`src/rtl/seq_div_16by8_pkg.sv`:
```
// Shared types and constants for the iterative 16/8 restoring divider.
// The optional DIV_APPROX_EN build is selected in the top file.
package seq_div_16by8_pkg;

  typedef enum logic [1:0] {
    IDLE,
    CALC,
    DONE
  } state_e;

  localparam int DW_DEF = 16;
  localparam int SW_DEF = 8;

  // Wide enough for any practical DW; the top slices off its own width.
  localparam logic [63:0] DIV_ZERO_QUOT = '1;

endpackage

```
`src/rtl/seq_div_16by8_div_step.sv`:
```
// One combinational restoring-division iteration: shift {R,Q} left, trial
// subtract the divisor, keep the difference only when it does not borrow.
module seq_div_16by8_div_step #(
  parameter int DW = 16,
  parameter int SW = 8
) (
  input  logic [SW:0]   rem_i,
  input  logic [DW-1:0] quo_i,
  input  logic [SW-1:0] div_i,
  output logic [SW:0]   rem_o,
  output logic [DW-1:0] quo_o
);

  logic [SW+1:0] shifted;
  logic [SW:0]   trial;
  logic          noBorrow;

  always_comb begin
    shifted  = {rem_i, quo_i[DW-1]};
    noBorrow = (shifted >= {2'b00, div_i});
    trial    = shifted[SW:0] - {1'b0, div_i};
    rem_o    = noBorrow ? trial : shifted[SW:0];
    quo_o    = {quo_i[DW-2:0], noBorrow};
  end

endmodule

```
`src/rtl/seq_div_16by8.sv`:
```
// Iterative unsigned 16/8 restoring divider with valid/ready handshakes.
// Define DIV_APPROX_EN to stop APPROX_BITS iterations early (quotient LSBs zero).
module seq_div_16by8
  import seq_div_16by8_pkg::*;
#(
  parameter int DW          = DW_DEF,
  parameter int SW          = SW_DEF,
  parameter int APPROX_BITS = 4
) (
  input  logic          clk,
  input  logic          rst,
  input  logic          in_valid,
  output logic          in_ready,
  input  logic [DW-1:0] dividend,
  input  logic [SW-1:0] divisor,
  output logic          out_valid,
  input  logic          out_ready,
  output logic [DW-1:0] quotient,
  output logic [SW-1:0] remainder,
  output logic          div_by_zero
);

`ifdef DIV_APPROX_EN
  localparam bit APPROX_ON = 1'b1;
`else
  localparam bit APPROX_ON = 1'b0;
`endif

  localparam int SKIP  = APPROX_ON ? APPROX_BITS : 0;
  localparam int ITERS = DW - SKIP;
  localparam int CNT_W = $clog2(DW + 1);

  state_e             state_q;
  logic [DW-1:0]      quo_q;
  logic [SW-1:0]      div_q;
  logic [SW:0]        rem_q;
  logic [CNT_W-1:0]   iterCnt_q;
  logic               inReady_q;
  logic               outValid_q;
  logic [DW-1:0]      quotOut_q;
  logic [SW-1:0]      remOut_q;
  logic               dbz_q;

  logic [DW-1:0]      quo_d;
  logic [SW:0]        rem_d;

  seq_div_16by8_div_step #(
    .DW(DW),
    .SW(SW)
  ) u_step (
    .rem_i(rem_q),
    .quo_i(quo_q),
    .div_i(div_q),
    .rem_o(rem_d),
    .quo_o(quo_d)
  );

  // A zero divisor is detected in the first CALC cycle so its result
  // appears one edge after the accept, like any other first iteration.
  always_ff @(posedge clk or posedge rst) begin
    if (rst) begin
      state_q    <= IDLE;
      quo_q      <= '0;
      div_q      <= '0;
      rem_q      <= '0;
      iterCnt_q  <= '0;
      inReady_q  <= 1'b1;
      outValid_q <= 1'b0;
      quotOut_q  <= '0;
      remOut_q   <= '0;
      dbz_q      <= 1'b0;
    end else begin
      case (state_q)
        IDLE: begin
          if (in_valid) begin
            quo_q     <= dividend;
            div_q     <= divisor;
            rem_q     <= '0;
            iterCnt_q <= '0;
            inReady_q <= 1'b0;
            state_q   <= CALC;
          end
        end
        CALC: begin
          if (div_q == '0) begin
            quotOut_q  <= DIV_ZERO_QUOT[DW-1:0];
            remOut_q   <= quo_q[SW-1:0];
            dbz_q      <= 1'b1;
            outValid_q <= 1'b1;
            state_q    <= DONE;
          end else begin
            quo_q     <= quo_d;
            rem_q     <= rem_d;
            iterCnt_q <= iterCnt_q + 1'b1;
            if (iterCnt_q == CNT_W'(ITERS - 1)) begin
              quotOut_q  <= quo_d << SKIP;
              remOut_q   <= rem_d[SW-1:0];
              dbz_q      <= 1'b0;
              outValid_q <= 1'b1;
              state_q    <= DONE;
            end
          end
        end
        DONE: begin
          if (out_ready) begin
            outValid_q <= 1'b0;
            inReady_q  <= 1'b1;
            state_q    <= IDLE;
          end
        end
        default: begin
          outValid_q <= 1'b0;
          inReady_q  <= 1'b1;
          state_q    <= IDLE;
        end
      endcase
    end
  end

  assign in_ready    = inReady_q;
  assign out_valid   = outValid_q;
  assign quotient    = quotOut_q;
  assign remainder   = remOut_q;
  assign div_by_zero = dbz_q;

endmodule

```
`config.mk`:
```
export PLATFORM = asap7
export DESIGN_NAME = seq_div_16by8
export DESIGN_NICKNAME = d
export VERILOG_FILES = /design/src/rtl/seq_div_16by8_pkg.sv /design/src/rtl/seq_div_16by8_div_step.sv /design/src/rtl/seq_div_16by8.sv
export SDC_FILE = /design/constraint.sdc
export NUM_CORES = 1
export LEC_CHECK = 0
export ABC_AREA = 0
export ABC_CLOCK_PERIOD_IN_PS = 715
export CORE_ASPECT_RATIO = 0.9
export CORE_MARGIN = 1.2
export CORE_UTILIZATION = 42
export CORNER = TC
export CTS_CLUSTER_SIZE = 14
export DETAILED_ROUTE_END_ITERATION = 8
export DONT_BUFFER_PORTS = 1
export HOLD_SLACK_MARGIN = 15.0
export MAX_ROUTING_LAYER = M5
export SLEW_MARGIN = 20
export SYNTH_ARGS = -nofsm -noshare
export SYNTH_HDL_FRONTEND = slang
export SYNTH_SLANG_ARGS = --single-unit
```
`constraint.sdc`:
```
# times in ps, capacitances in fF
create_clock -name clk -period 715 [get_ports clk]
set_clock_uncertainty 15 [all_clocks]
set_input_delay 71.5 -clock clk [delete_from_list [all_inputs] [get_ports clk]]
set_output_delay 71.5 -clock clk [all_outputs]
set_load 5 [all_outputs]
```
# Word-level counts from Yosys, hierarchy flattened

Cells that the tools add are included.

Latch bits: 0
Output and inout port bits: 27
Input port bits: 28
Memory bits (writable): 0
Register bits: 67
Memories kept: 0
Memory bits (read-only): 0

Reductions and logical operators: 10
$mul: 0
Shift operators: 0
Magnitude comparators: 1
Div/mod/pow operators: 0
Mux-type cells: 28
$add $sub $neg: 2
Bitwise logic cells: 2
Equality and inequality tests: 7

Operators by type and width:

| kind                                                             | number |
|---|---|
| 16-bit two-way mux                                               | 4 |
| 16-bit one-hot mux with 2 select lines                           | 1 |
| 9-bit two-way mux                                                | 3 |
| 9-bit one-hot mux with 2 select lines                            | 1 |
| 8-bit two-way mux                                                | 2 |
| 3-bit AND reduction                                              | 4 |
| 10-bit by 8-bit greater-or-equal comparator with 1-bit output    | 1 |
| 5-bit two-way mux                                                | 2 |
| 5-bit one-hot mux with 2 select lines                            | 1 |
| 9-bit by 8-bit subtractor with 9-bit output                      | 1 |
| 8-bit logical NOT                                                | 1 |
| 2-bit two-way mux                                                | 4 |
| 1-bit two-way mux                                                | 7 |
| 2-bit != test (second input constant)                            | 3 |
| 1-bit one-hot mux with 3 select lines                            | 2 |
| 2-bit one-hot mux with 3 select lines                            | 1 |
| 5-bit by 1-bit adder with 5-bit output (second input constant)   | 1 |
| 5-bit by 4-bit == test with 1-bit output (second input constant) | 1 |
| 2-bit AND reduction                                              | 2 |
| 2-bit nonzero test                                               | 2 |
| 3-bit != test (second input constant)                            | 1 |
| 2-bit by 1-bit == test with 1-bit output (second input constant) | 1 |
| 2-bit == test (second input constant)                            | 1 |
| 2-bit logical NOT                                                | 1 |
| 1-bit NOT                                                        | 2 |

# Longest topological paths before layout

Gate-level depths: netlist of the first run.

Depth in word-level cells: 4
Mapped depth: 11

# Hierarchy

From an unflattened synthesis of the first run, not the netlist that was laid out.

Cells, all modules: 390
Area total of the unflattened synthesis: 57.956 µm²

Modules (own cells, without submodules):

| module                 | instances | seq. area each (µm²) | cells an instance | area each (µm²) |
|---|---|---|---|---|
| seq_div_16by8          | 1         | 25.398               | 301               | 47.968 |
| seq_div_16by8_div_step | 1         | 0.000                | 89                | 9.987 |

# Least setup slack after synthesis of the first run

No wires, ideal clock.

Path type: register to register
From: register div_q[0]
To: register rem_q[1]
Required time: 673.2 ps
Arrival time: 337.2 ps
Stages on the path, launching flop included: 12
Setup slack: 336.0 ps
Clock period less this slack: 379.0 ps
Cell sequence: DFFASRHQNx1 INVx1 AND2x2 FAx1 OR2x2 AO221x1 AO211x2 AO211x2 BUFx6f NAND2x1 OA21x2 OAI22x1

Cells in the longest elaborated chain, start to end: 4
Elaborated cells on any way between the ends: 8

Ends and longest elaborated chain:

| what                                                                                                                                | RTL line                                                   | text |
|---|---|---|
| from (decl)                                                                                                                         | seq_div_16by8.sv:35                                        | `logic [SW-1:0] div_q;` |
| from (signal assigned)                                                                                                              | seq_div_16by8.sv:77                                        | `div_q <= divisor;` |
| 9-bit by 8-bit subtractor with 9-bit output / 10-bit by 8-bit greater-or-equal comparator with 1-bit output (equally long branches) | seq_div_16by8_div_step.sv:21, seq_div_16by8_div_step.sv:20 |  |
| 9-bit two-way mux                                                                                                                   | seq_div_16by8_div_step.sv:22                               | `rem_o = noBorrow ? trial : shifted[SW:0];` |
| 9-bit two-way mux                                                                                                                   | seq_div_16by8.sv:85                                        | `if (div_q == '0) begin` |
| 9-bit one-hot mux with 2 select lines                                                                                               | seq_div_16by8.sv:73                                        | `case (state_q)` |
| to (signal assigned)                                                                                                                | seq_div_16by8.sv:93                                        | `rem_q <= rem_d;` |
| to (decl)                                                                                                                           | seq_div_16by8.sv:36                                        | `logic [SW:0] rem_q;` |

Several ways; a longest one is shown, not always the timed one. The select of a mux whose other input is x is not followed.
A chain may end at the register's enable or synchronous reset.

# Worst setup path after layout of the first run

From: register div_q[0]
To: register rem_q[2]

Same word-level chain as after synthesis.

==> metrics.md, run 1 <==
| Metric | Value |
|---|---|
| Worst-skew pair later-pin latency | 64 ps |
| Critical path class | flip-flop to flip-flop |
| Ant diodes | 0 |
| M4 WL | 87 um |
| Dominant synthesized flop cell | DFFASRHQNx1 |
| R2R Setup Slk | 290 ps |
| Gpl congestion | 0.608 |
| Slew HR | 0.296 |
| Final setup fails | 0 |
| Fin. max-slew vios | 0 |
| Syn Area/Cell | 0.154 sq um |
| Clk pin slew, worst setup/hold paths | 23 ps |
| CP arrival | 451 ps |
| Status | complete, no violations |
| Root Buffer Master | BUFx4 |
| Number of placement rows | 39 |
| Slew @ Worst Pin | 225 ps |
| CP Capture Type | flip-flop |
| Power Dens Cells | 11800 nW/um^2 |
| DRC viols | 0 |
| # port buffers | 0 |
| Largest net degree at the start of global routing | 68 |
| Footprint of the multi-input gates | 25.1 sq um |
| Final Hold Viols | 0 |
| Pleak | 38.3 nW |
| Post-synthesis sequential area ratio | 0.471 |
| Initial DRT Pass Iterations | 4 |
| Initial Util | 0.431 |
| Setup TNS Final | 0 ps |
| WL M2 | 451 um |
| Post-DRT Antenna Nets | 0 |
| RSZ-0062 raised after global routing | false |
| Placed cell areas | 57.9 sq um |
| Fillers | 665 |
| WP data required | 741 ps |
| Seq. cell area | 25.4 sq um |
| Final instance area | 61.9 sq um |
| HPWL Detailed | 748 um |
| Vias | 3639 |
| Vias in the first global route | 3330 |
| Post-CTS Setup Bufs | 0 |
| Initial DRC Count | 91 |
| Num ports | 55 |
| Final period util | 0.595 |
| CTS Buf Count | 9 |
| Vias per inst | 6.91 |
| DIE HEIGHT | 13.1 um |
| Die Wd | 14.3 um |
| DR WL M3 | 498 um |
| H-Tree Depth | 3 |
| Cts repair resizes | 0 |
| Core area | 125 sq um |
| Final WL | 1080 um |
| Grt total ovfl | 0 |
| Post-synthesis cell count | 350 |
| Nets@finish | 473 |
| Yosys reg bits | 67 |
| Clk buf depth | 2 |
| Mapped Area | 53.9 sq um |
| Startpoint types | flip-flop |
| CTS tree | done |
| Tmin final | 425 ps |
| All-Layer GR Usage | 0.0931 |
| Critical Path Fanout Max | 16 |
| Wire per inst | 2.05 um |
| Die ar. | 189 sq um |
| CTS sink count | 67 |
| Post-synth ARST share | 1.00 |
| Global-route wire length before repair | 1730 um |
| Netlist cell types | 34 |
| Fmax achieved | 2350 MHz |
| Hold WC Path Type | input pin to asynchronous set/reset pin |
| Fraction of layout instances using a drive strength above 1 | 0.310 |
| Max-cap violations | 0 |
| Yosys warnings | 1 |
| Worst vdd ir | 2380 uV |
| Area delta synth->final | 14.9% |
-- logic make-up after synthesis --
kind of cell             after synthesis  share of synthesized area
XOR/XNOR                              16                     0.0487
AO/OA/AOI/OAI                        128                      0.285
adder cells (fa/ha/maj)                4                     0.0111
buffers and inverters                 61                     0.0617
AND/OR/NAND/NOR                       73                      0.121
other                                  1                   0.000811
flip-flops                            67                      0.471
-- synth_stat cells (9+ instances only) --
cell / count / share of area
DFFASRHQNx1: 67 / 0.47
INVx1: 43 / 0.035
NAND2x1: 33 / 0.054
AOI21x1: 24 / 0.052
OA21x2: 23 / 0.044
OA211x2: 20 / 0.043
AOI22x1: 16 / 0.043
AO21x1: 15 / 0.024
AND2x2: 14 / 0.023
BUFx2: 13 / 0.018
OR2x2: 9 / 0.015
-- layout make-up --
class,count,share of cell area
flip-flops and latches,67,0.410
multi-input cells,221,0.406
tie cells,67,0.0473
repair buffers,35,0.0419
well taps,78,0.0367
inverters,43,0.0306
clock buffers,11,0.0205
clock inverters,5,0.00706
-- state kept, by name, summed over array words and instances, names as in the netlist --
register / count
rem_q: 9
quo_q: 16
out_valid: 1
in_ready: 1
div_q: 8
quotient: 16
remainder: 8
div_by_zero: 1
state_q: 2
iterCnt_q: 5
-- critical path: stages (launching register included) --
cell and delay [ps]:
DFFASRHQNx1 72, INVx1 25, AND2x2 29, FAx1 28, OR2x2 36, AO221x1 32, AO211x2 30, AO211x2 50
AND2x2 37, XNOR2x1 26, OAI22x1 17
-- per-layer routing --
metal / track usage / vias up / share of wire
M3: 0.130 / 201 / 0.46
M7: - / - / 0
M6: - / 0 / 0
M4: 0.0218 / 54 / 0.081
M1: - / 1320 / -
M2: 0.173 / 2064 / 0.42
M5: 0.0274 / 0 / 0.040
-- path summary, 6_finish.rpt --
check,depth (start not counted),to,start
worst max register to register,10,rem_q[2],div_q[0]
worst min register to register,1,quotient[11],quotient[11]
worst max-delay path,10,rem_q[2],div_q[0]
worst min-delay path,2,div_q[1],rst
min in group clk,3,div_q[1],divisor[1]
max in group asynchronous,2,in_ready,rst
-- cell usage in the layout, fill, tap and decap left out, types with 3 or more instances in the layout --
| master | netlist | final |
|---|---|---|
| AOI22x1 | 16 | 16 |
| AOI21x1 | 24 | 24 |
| AND2x2 | 14 | 14 |
| XNOR2x1 | 4 | 4 |
| OAI22x1 | 7 | 7 |
| AO32x1 | 6 | 6 |
| XOR2x2 | 5 | 5 |
| DFFASRHQNx1 | 67 | 67 |
| INVx1 | 43 | 42 |
| AND3x1 | 3 | 3 |
| BUFx2 | 13 | 32 |
| NAND2x1 | 33 | 33 |
| OA21x2 | 23 | 23 |
| OR2x2 | 9 | 9 |
| OA211x2 | 20 | 20 |
| AO21x1 | 15 | 15 |
| NOR2x1 | 7 | 7 |
| BUFx4 | 0 | 9 |
| INVx4 | 0 | 3 |
| XNOR2x2 | 7 | 7 |
| AND4x1 | 3 | 3 |
| BUFx3 | 4 | 3 |
| AO22x1 | 3 | 3 |
| OAI21x1 | 5 | 5 |
| MAJx2 | 3 | 3 |
| TIEHIx1 | 1 | 67 |
-- report_power, final --
group / total (mW) / internal (mW) / leakage (nW) / switching (mW)
combinational: 0.403 / 0.187 / 24.6 / 0.215
clock: 0.0788 / 0.0353 / 2.06 / 0.0435
sequential: 0.250 / 0.186 / 11.7 / 0.0642
-- per-stage QoR --
stage / hold slack (ps) / setup WS (ps) / std cells / utilization / total power, mW
final: 26.5 / 290 / 527 / 0.495 / 0.732
after detailed placement: 42.0 / 300 / 479 / 0.463 / 0.649
after CTS: 15.7 / 290 / 526 / 0.495 / 0.735
after global placement: 42.1 / 301 / 479 / 0.463 / 0.648
after floorplan: 40.3 / 336 / 416 / - / 0.617
after global routing: 22.9 / 274 / 527 / 0.495 / 0.763
-- repair_timing --
| item | in CTS | in global routing |
|---|---|---|
| endpoints found under the hold margin | 26 | 1 |
| setup endpoints to repair | 0 | 0 |
| hold buffers | 31 | 1 |
Power figures use the tool's default switching activity.
==> run 2: changes to the inputs <==
Settings changed: ABC_CLOCK_PERIOD_IN_PS 715 to 350.
Clock period 715 ps to 350 ps, I/O delays scaled along.
==> metrics.md, run 2 (synthesis gave the netlist of run 1 again) <==
| Metric | Value |
|---|---|
| Status | complete, but fails checks |
| Failing checks | setup timing |
| CTS tree | done |
| Cell mode on critical path | AO211x2 |
| Setup WS pre-CTS | -20.5 ps (-321 ps) |
| Slowest stage cell, crit path | DFFASRHQNx1 |
| Die ar. | 189 sq um (unchanged) |
| Final setup fails | 18 (+18) |
| Max incr delay on CP | 65 ps (-7 ps) |
| Top delay family on crit path | compound AO/OA/AOI/OAI gates |
| CTS sink count | 67 (unchanged) |
| Final instance area | 70.5 sq um (+14%) |
| Fin. max-slew vios | 0 (unchanged) |
| Area delta synth->final | 30.7% |
| Final WL | 1190 um (+10%) |
| Hold WC Path Type | input pin to asynchronous set/reset pin |
| Power Dens Cells | 24500 nW/um^2 (+110%) |
| Psw | 0.716 mW (+120%) |
| Num ports | 55 (unchanged) |
| Final period util | 1.06 (+0.468) |
| Largest net degree at the start of global routing | 37 (-46%) |
| WP data required | 378 ps (-362 ps) |
| Max-cap violations | 0 (unchanged) |
| Tmin final | 372 ps (-53.3 ps) |
| Global-route wire length before repair | 1920 um (+11%) |
| Sequential Power Share | 0.287 (-0.055) |
| Fmax achieved | 2690 MHz (+14%) |
| Die Wd | 14.3 um (unchanged) |
| Nets@finish | 571 (+21%) |
| Fraction of layout instances using a drive strength above 1 | 0.441 (+0.131) |
| Worst vdd ir | 5660 uV (+140%) |
| Most frequent cells in the layout | BUFx2, DFFASRHQNx1, TIEHIx1 |
| Ant diodes | 0 (unchanged) |
| Clk buf depth | 2 (unchanged) |
| Worst setup path startpoint | div_q[0] |
| Initial DRC Count | 106 (+16%) |
| Post-DRT Antenna Nets | 0 (unchanged) |
| Fillers | 667 (+0.30%) |
| Worst-skew pair later-pin latency | 64 ps (about the same) |
| Critical path class | flip-flop to flip-flop |
| Wire per inst | 1.91 um (-7.0%) |
| Grt total ovfl | 0 (unchanged) |
| Critical Path Fanout Max | 8 (-8) |
| Vias per inst | 6.51 (-5.7%) |
| Gate power share | 0.612 (+0.062) |
| Vias in the first global route | 3754 (+13%) |
| Initial Util | 0.431 (unchanged) |
| Initial DRT Pass Iterations | 6 (+2) |
| HPWL Detailed | 846 um (+13%) |
| Clk pwr share | 0.100 (-0.008) |
| Int Pwr | 1.01 mW (+150%) |
| H-Tree Depth | 3 (unchanged) |
| Crit-path cells | INVx1 > AND2x2 > FAx1 > OR2x2 > AO221x1 > AO211x2 > AO211x2 > BUFx6f > OA21x2 > OAI22x1 |
| Core area | 125 sq um (unchanged) |
| Slew HR | 0.558 (+0.263) |
| Worst r2r dst | rem_q[3] |
| CP arrival | 400 ps (-51 ps) |
| Non-Filler Instances | 625 (+19%) |
| Pleak | 49.5 nW (+29%) |
| Worst R2R Path Depth | 10 (unchanged) |
| Root Buffer Master | BUFx4 |
| Crit path to | rem_q[3] |
| Final WS setup | -21.8 ps (-312 ps) |
| DRC viols | 0 (unchanged) |
| Startpoint types | flip-flop |
| Most common cell after layout, fill and taps aside | BUFx2 |
| Sw Share | 0.415 (-0.0259) |
| CTS Buf Count | 9 (unchanged) |
| # port buffers | 0 (unchanged) |
| Vias | 4070 (+12%) |
| Total power | 1.72 mW (+140%) |
| Placed cell areas | 61.5 sq um (+6.3%) |
| Gpl congestion | 0.611 (+0.39%) |
| FF-to-FF Start | div_q[0] |
| Seq. cell area | 25.4 sq um (unchanged) |
| Number of placement rows | 39 (unchanged) |
| Worst Path Buf+Inv | 2 (+1) |
| R2R Setup Slk | -22 ps (-312 ps) |
| Clk pin slew, worst setup/hold paths | 24 ps (about the same) |
| Final Hold Viols | 0 (unchanged) |
| Cells after DPL | 516 (+7.7%) |
| Slew @ Worst Pin | 141 ps (-84.1 ps) |
| DIE HEIGHT | 13.1 um (unchanged) |
| All-Layer GR Usage | 0.102 (+0.00931) |
| Crit path depth | 10 (unchanged) |
| RSZ-0062 raised after global routing | true |
| CP Capture Type | flip-flop |
| Footprint of the multi-input gates | 25.3 sq um (+0.75%) |
| Setup TNS Final | -318 ps (-318 ps) |
-- run 2: how the worst min path moves through the flow --
stage	start	end	cells past startpoint	slack, ps
final	rst	quotient[15]	5	12
after global routing	dividend[0]	quo_q[0]	4	15
after CTS	dividend[0]	quo_q[0]	4	15
after detailed placement	out_ready	state_q[1]	2	30
after global placement	out_ready	state_q[1]	2	30
after floorplan	out_ready	state_q[1]	2	29
-- run 2: timing repair --
item                       4_1_cts  5_1_grt
hold endpoints to repair        61        0
setup buffers                    3        3
pin swaps                       13        7
hold buffers                    87        0
gates resized for setup          0        4
setup endpoints to repair       19       33
-- run 2: routing by layer --
metal / wire (um) / vias up / track usage / part of all wire
M5: 33 / 0 / 0.0218 / 0.028
M1: - / 1516 / - / -
M7: 0 / - / - / 0
M3: 582 / 237 / 0.153 / 0.49
M6: 0 / 0 / - / 0
M2: 478 / 2279 / 0.186 / 0.40
M4: 96 / 38 / 0.0232 / 0.081
-- run 2: power by group through the flow --
stage	logic, mW	registers (mW)	clock network (mW)
finish	1.05	0.495	0.173
floorplan	0.767	0.494	0
detailed placement	0.940	0.503	0
global placement	0.935	0.502	0
global route	1.10	0.504	0.181
CTS	1.03	0.496	0.175
-- run 2: final cells by class --
cell class,count,area share
multi-input combinational,221,0.359
tap,78,0.0323
inverter,43,0.0269
timing repair buffer,133,0.153
tie,67,0.0416
sequential,67,0.361
clock buffer,12,0.0209
clock inverter,4,0.00538
-- run 2: per-stage QoR --
stage | utilization | hold slack, ps
2_1_floorplan | - | 29.2
3_3_place_gp | 0.492 | 29.9
3_5_place_dp | 0.492 | 30.3
4_1_cts | 0.560 | 15.0
5_1_grt | 0.563 | 15.4
6_report | 0.563 | 12.2
-- run 2: worst min-delay path: cells and delay by family --
| family | cells | cell delay (ps) |
|---|---|---|
| buffers and inverters | 5 | 88 |
==> run 3: changes to the inputs <==
Settings changed: SETUP_SLACK_MARGIN set to 10.0.
==> metrics.md, run 3 (synthesis gave the netlist of run 1 again) <==
| Metric | Value |
|---|---|
| Status | complete, but fails checks |
| Failing checks | setup timing |
| M4 Usage GRT | 0.0184 (-0.00476) |
| DIE HEIGHT | 13.1 um (unchanged) |
| CTS sink count | 67 (unchanged) |
| Final Hold Viols | 0 (unchanged) |
| M4 WL | 92 um (-4.2%) |
| Max incr delay on CP | 62 ps (-3 ps) |
| Slew HR | 0.527 (-0.0313) |
| Number of placement rows | 39 (unchanged) |
| Slew @ Worst Pin | 151 ps (+10.0 ps) |
| Final instance area | 69.9 sq um (-0.81%) |
| Initial DRT Pass Iterations | 4 (-2) |
| CTS tree | done |
| H-Tree Depth | 3 (unchanged) |
| Setup WS pre-CTS | -18.7 ps (+1.79 ps) |
| Cell mode on critical path | AO211x2 |
| Clk buf depth | 2 (unchanged) |
| Initial Util | 0.431 (unchanged) |
| Slowest stage cell, crit path | DFFASRHQNx1 |
| Hold path start | dividend[15] |
| HPWL Detailed | 838 um (-0.95%) |
| Num ports | 55 (unchanged) |
| Global-route wire length before repair | 1940 um (+1.1%) |
| Vias | 4091 (+0.52%) |
| Critical path class | flip-flop to flip-flop |
| Tmin final | 368 ps (-3.80 ps) |
| Placed cell areas | 60.9 sq um (-1.0%) |
| Non-Filler Instances | 621 (-0.64%) |
| M2 usage in global routing | 0.187 (+0.00124) |
| Vias in the first global route | 3815 (+1.6%) |
| Worst vdd ir | 5350 uV (-5.4%) |
| Fmax achieved | 2720 MHz (+1.0%) |
| DR WL M3 | 575 um (-1.2%) |
| Clk pin slew, worst setup/hold paths | 22 ps (-2 ps) |
| Final WS setup | -18.0 ps (+3.80 ps) |
| RSZ-0062 raised after global routing | true |
| Worst r2r dst | rem_q[6] |
| Pleak | 48.6 nW (-1.7%) |
| Die Wd | 14.3 um (unchanged) |
| Worst Path Buf+Inv | 2 (unchanged) |
| Die ar. | 189 sq um (unchanged) |
| Fillers | 670 (+0.45%) |
| CTS Buf Count | 9 (unchanged) |
| FF-to-FF Start | div_q[0] |
| Startpoint types | flip-flop |
| Busiest layer in global routing | M2 |
| Worst R2R Path Depth | 11 (+1) |
| Final WL | 1190 um (-0.42%) |
| Top delay family on crit path | compound AO/OA/AOI/OAI gates |
| Core area | 125 sq um (unchanged) |
| Critical Path Fanout Max | 7 (-1) |
| Grt total ovfl | 0 (unchanged) |
| CP arrival | 395 ps (-6 ps) |
| Largest net degree at the start of global routing | 35 (-5.4%) |
| Vias per inst | 6.59 (+1.2%) |
| Final period util | 1.05 (-0.0109) |
| WP data required | 377 ps (-2 ps) |
| Final setup fails | 18 (unchanged) |
| R2R Setup Slk | -18 ps (+4 ps) |
| Root Buffer Master | BUFx4 |
| Fraction of layout instances using a drive strength above 1 | 0.433 (-0.00780) |
| Hold WC Path Type | input pin to flip-flop |
| Power Dens Cells | 24200 nW/um^2 (-1.1%) |
| Ant diodes | 0 (unchanged) |
| CP Capture Type | flip-flop |
| # port buffers | 0 (unchanged) |
| Max-cap violations | 0 (unchanged) |
| Post-DRT Antenna Nets | 0 (unchanged) |
| Most common cell after layout, fill and taps aside | BUFx2 |
| Most frequent cells in the layout | BUFx2, DFFASRHQNx1, TIEHIx1 |
| Area delta synth->final | 29.6% |
| Worst hold stages | 5 |
| GR Util M3 | 0.153 (-0.000479) |
| Worst-skew pair later-pin latency | 63 ps (about the same) |
| Cells after DPL | 510 (-1.2%) |
| Crit-path cells | INVx1 > AND2x2 > FAx1 > OR2x2 > AO221x1 > AO211x2 > AO211x2 > BUFx6f > NAND2x2 > OA21x2 > OAI22x1 |
| All-Layer GR Usage | 0.104 (+0.00142) |
| Nets@finish | 568 (-0.53%) |
| DRC viols | 0 (unchanged) |
| WL M2 | 466 um (-2.5%) |
| Wire per inst | 1.91 um (+0.22%) |
| Endpoint, Worst Hold | quo_q[15] |
| Fin. max-slew vios | 0 (unchanged) |
| Initial DRC Count | 81 (-24%) |
| Gpl congestion | 0.631 (+3.3%) |
==> run 3: metal layers <==
metal / share of wire / vias up
M1: - / 1508
M2: 0.39 / 2307
M3: 0.48 / 226
M4: 0.078 / 50
M5: 0.045 / 0
M6: 0 / 0
M7: 0 / -
==> run 3: worst max path at each step <==
stage                   from  endpoint  depth (start not counted)  slack [ps]
floorplan           div_q[0]  rem_q[1]                         11         -28
global placement    div_q[0]  rem_q[4]                         11         -14
detailed placement  div_q[0]  rem_q[4]                         11         -19
CTS                 div_q[0]  rem_q[6]                         11         -17
global route        div_q[0]  rem_q[4]                         11         -27
finish              div_q[0]  rem_q[6]                         11         -18
==> run 3: metrics by stage <==
stage	util	hold slack (ps)	setup TNS (ps)	total power [mW]
after floorplan	-	29.2	-318	1.26
after global placement	0.487	30.0	-141	1.41
after detailed placement	0.487	30.4	-204	1.41
after CTS	0.559	16.9	-236	1.69
after global routing	0.559	17.5	-416	1.76
final	0.559	18.1	-227	1.69
==> run 3: repair_timing <==
action                     4_1_cts  5_1_grt
hold endpoints to repair        65        0
setup endpoints to repair       19       24
setup buffers                    3        0
pin swaps                       13        4
gates resized for setup          1        1
hold buffers                    93        0
==> run 3: cell type report <==
| type | instances | area, sq um | share of cell area |
|---|---|---|---|
| multi-input cells | 221 | 25.2 | 0.361 |
| tie cells | 67 | 2.93 | 0.0419 |
| flip-flops and latches | 67 | 25.4 | 0.363 |
| repair buffers | 130 | 10.3 | 0.148 |
| clock inverters | 2 | 0.190 | 0.00271 |
| well taps | 78 | 2.27 | 0.0325 |
| inverters | 43 | 1.90 | 0.0271 |
| clock buffers | 13 | 1.68 | 0.0240 |
==> run 3: worst register-to-register path: cells and delay by family, from the launching register on <==
kind                     cells  stage delay [ps]
adder cells (fa/ha/maj)      1               31
AO/OA/AOI/OAI                5              135
buffers and inverters        2               41
flip-flops                   1               62
AND/OR/NAND/NOR              3               64
==> run 3: power by group <==
group,leakage (nW),total [mW],switching [mW],internal (mW)
Combinational,34.6,1.02,0.504,0.517
Clock,2.40,0.174,0.0821,0.0920
Sequential,11.7,0.494,0.114,0.380
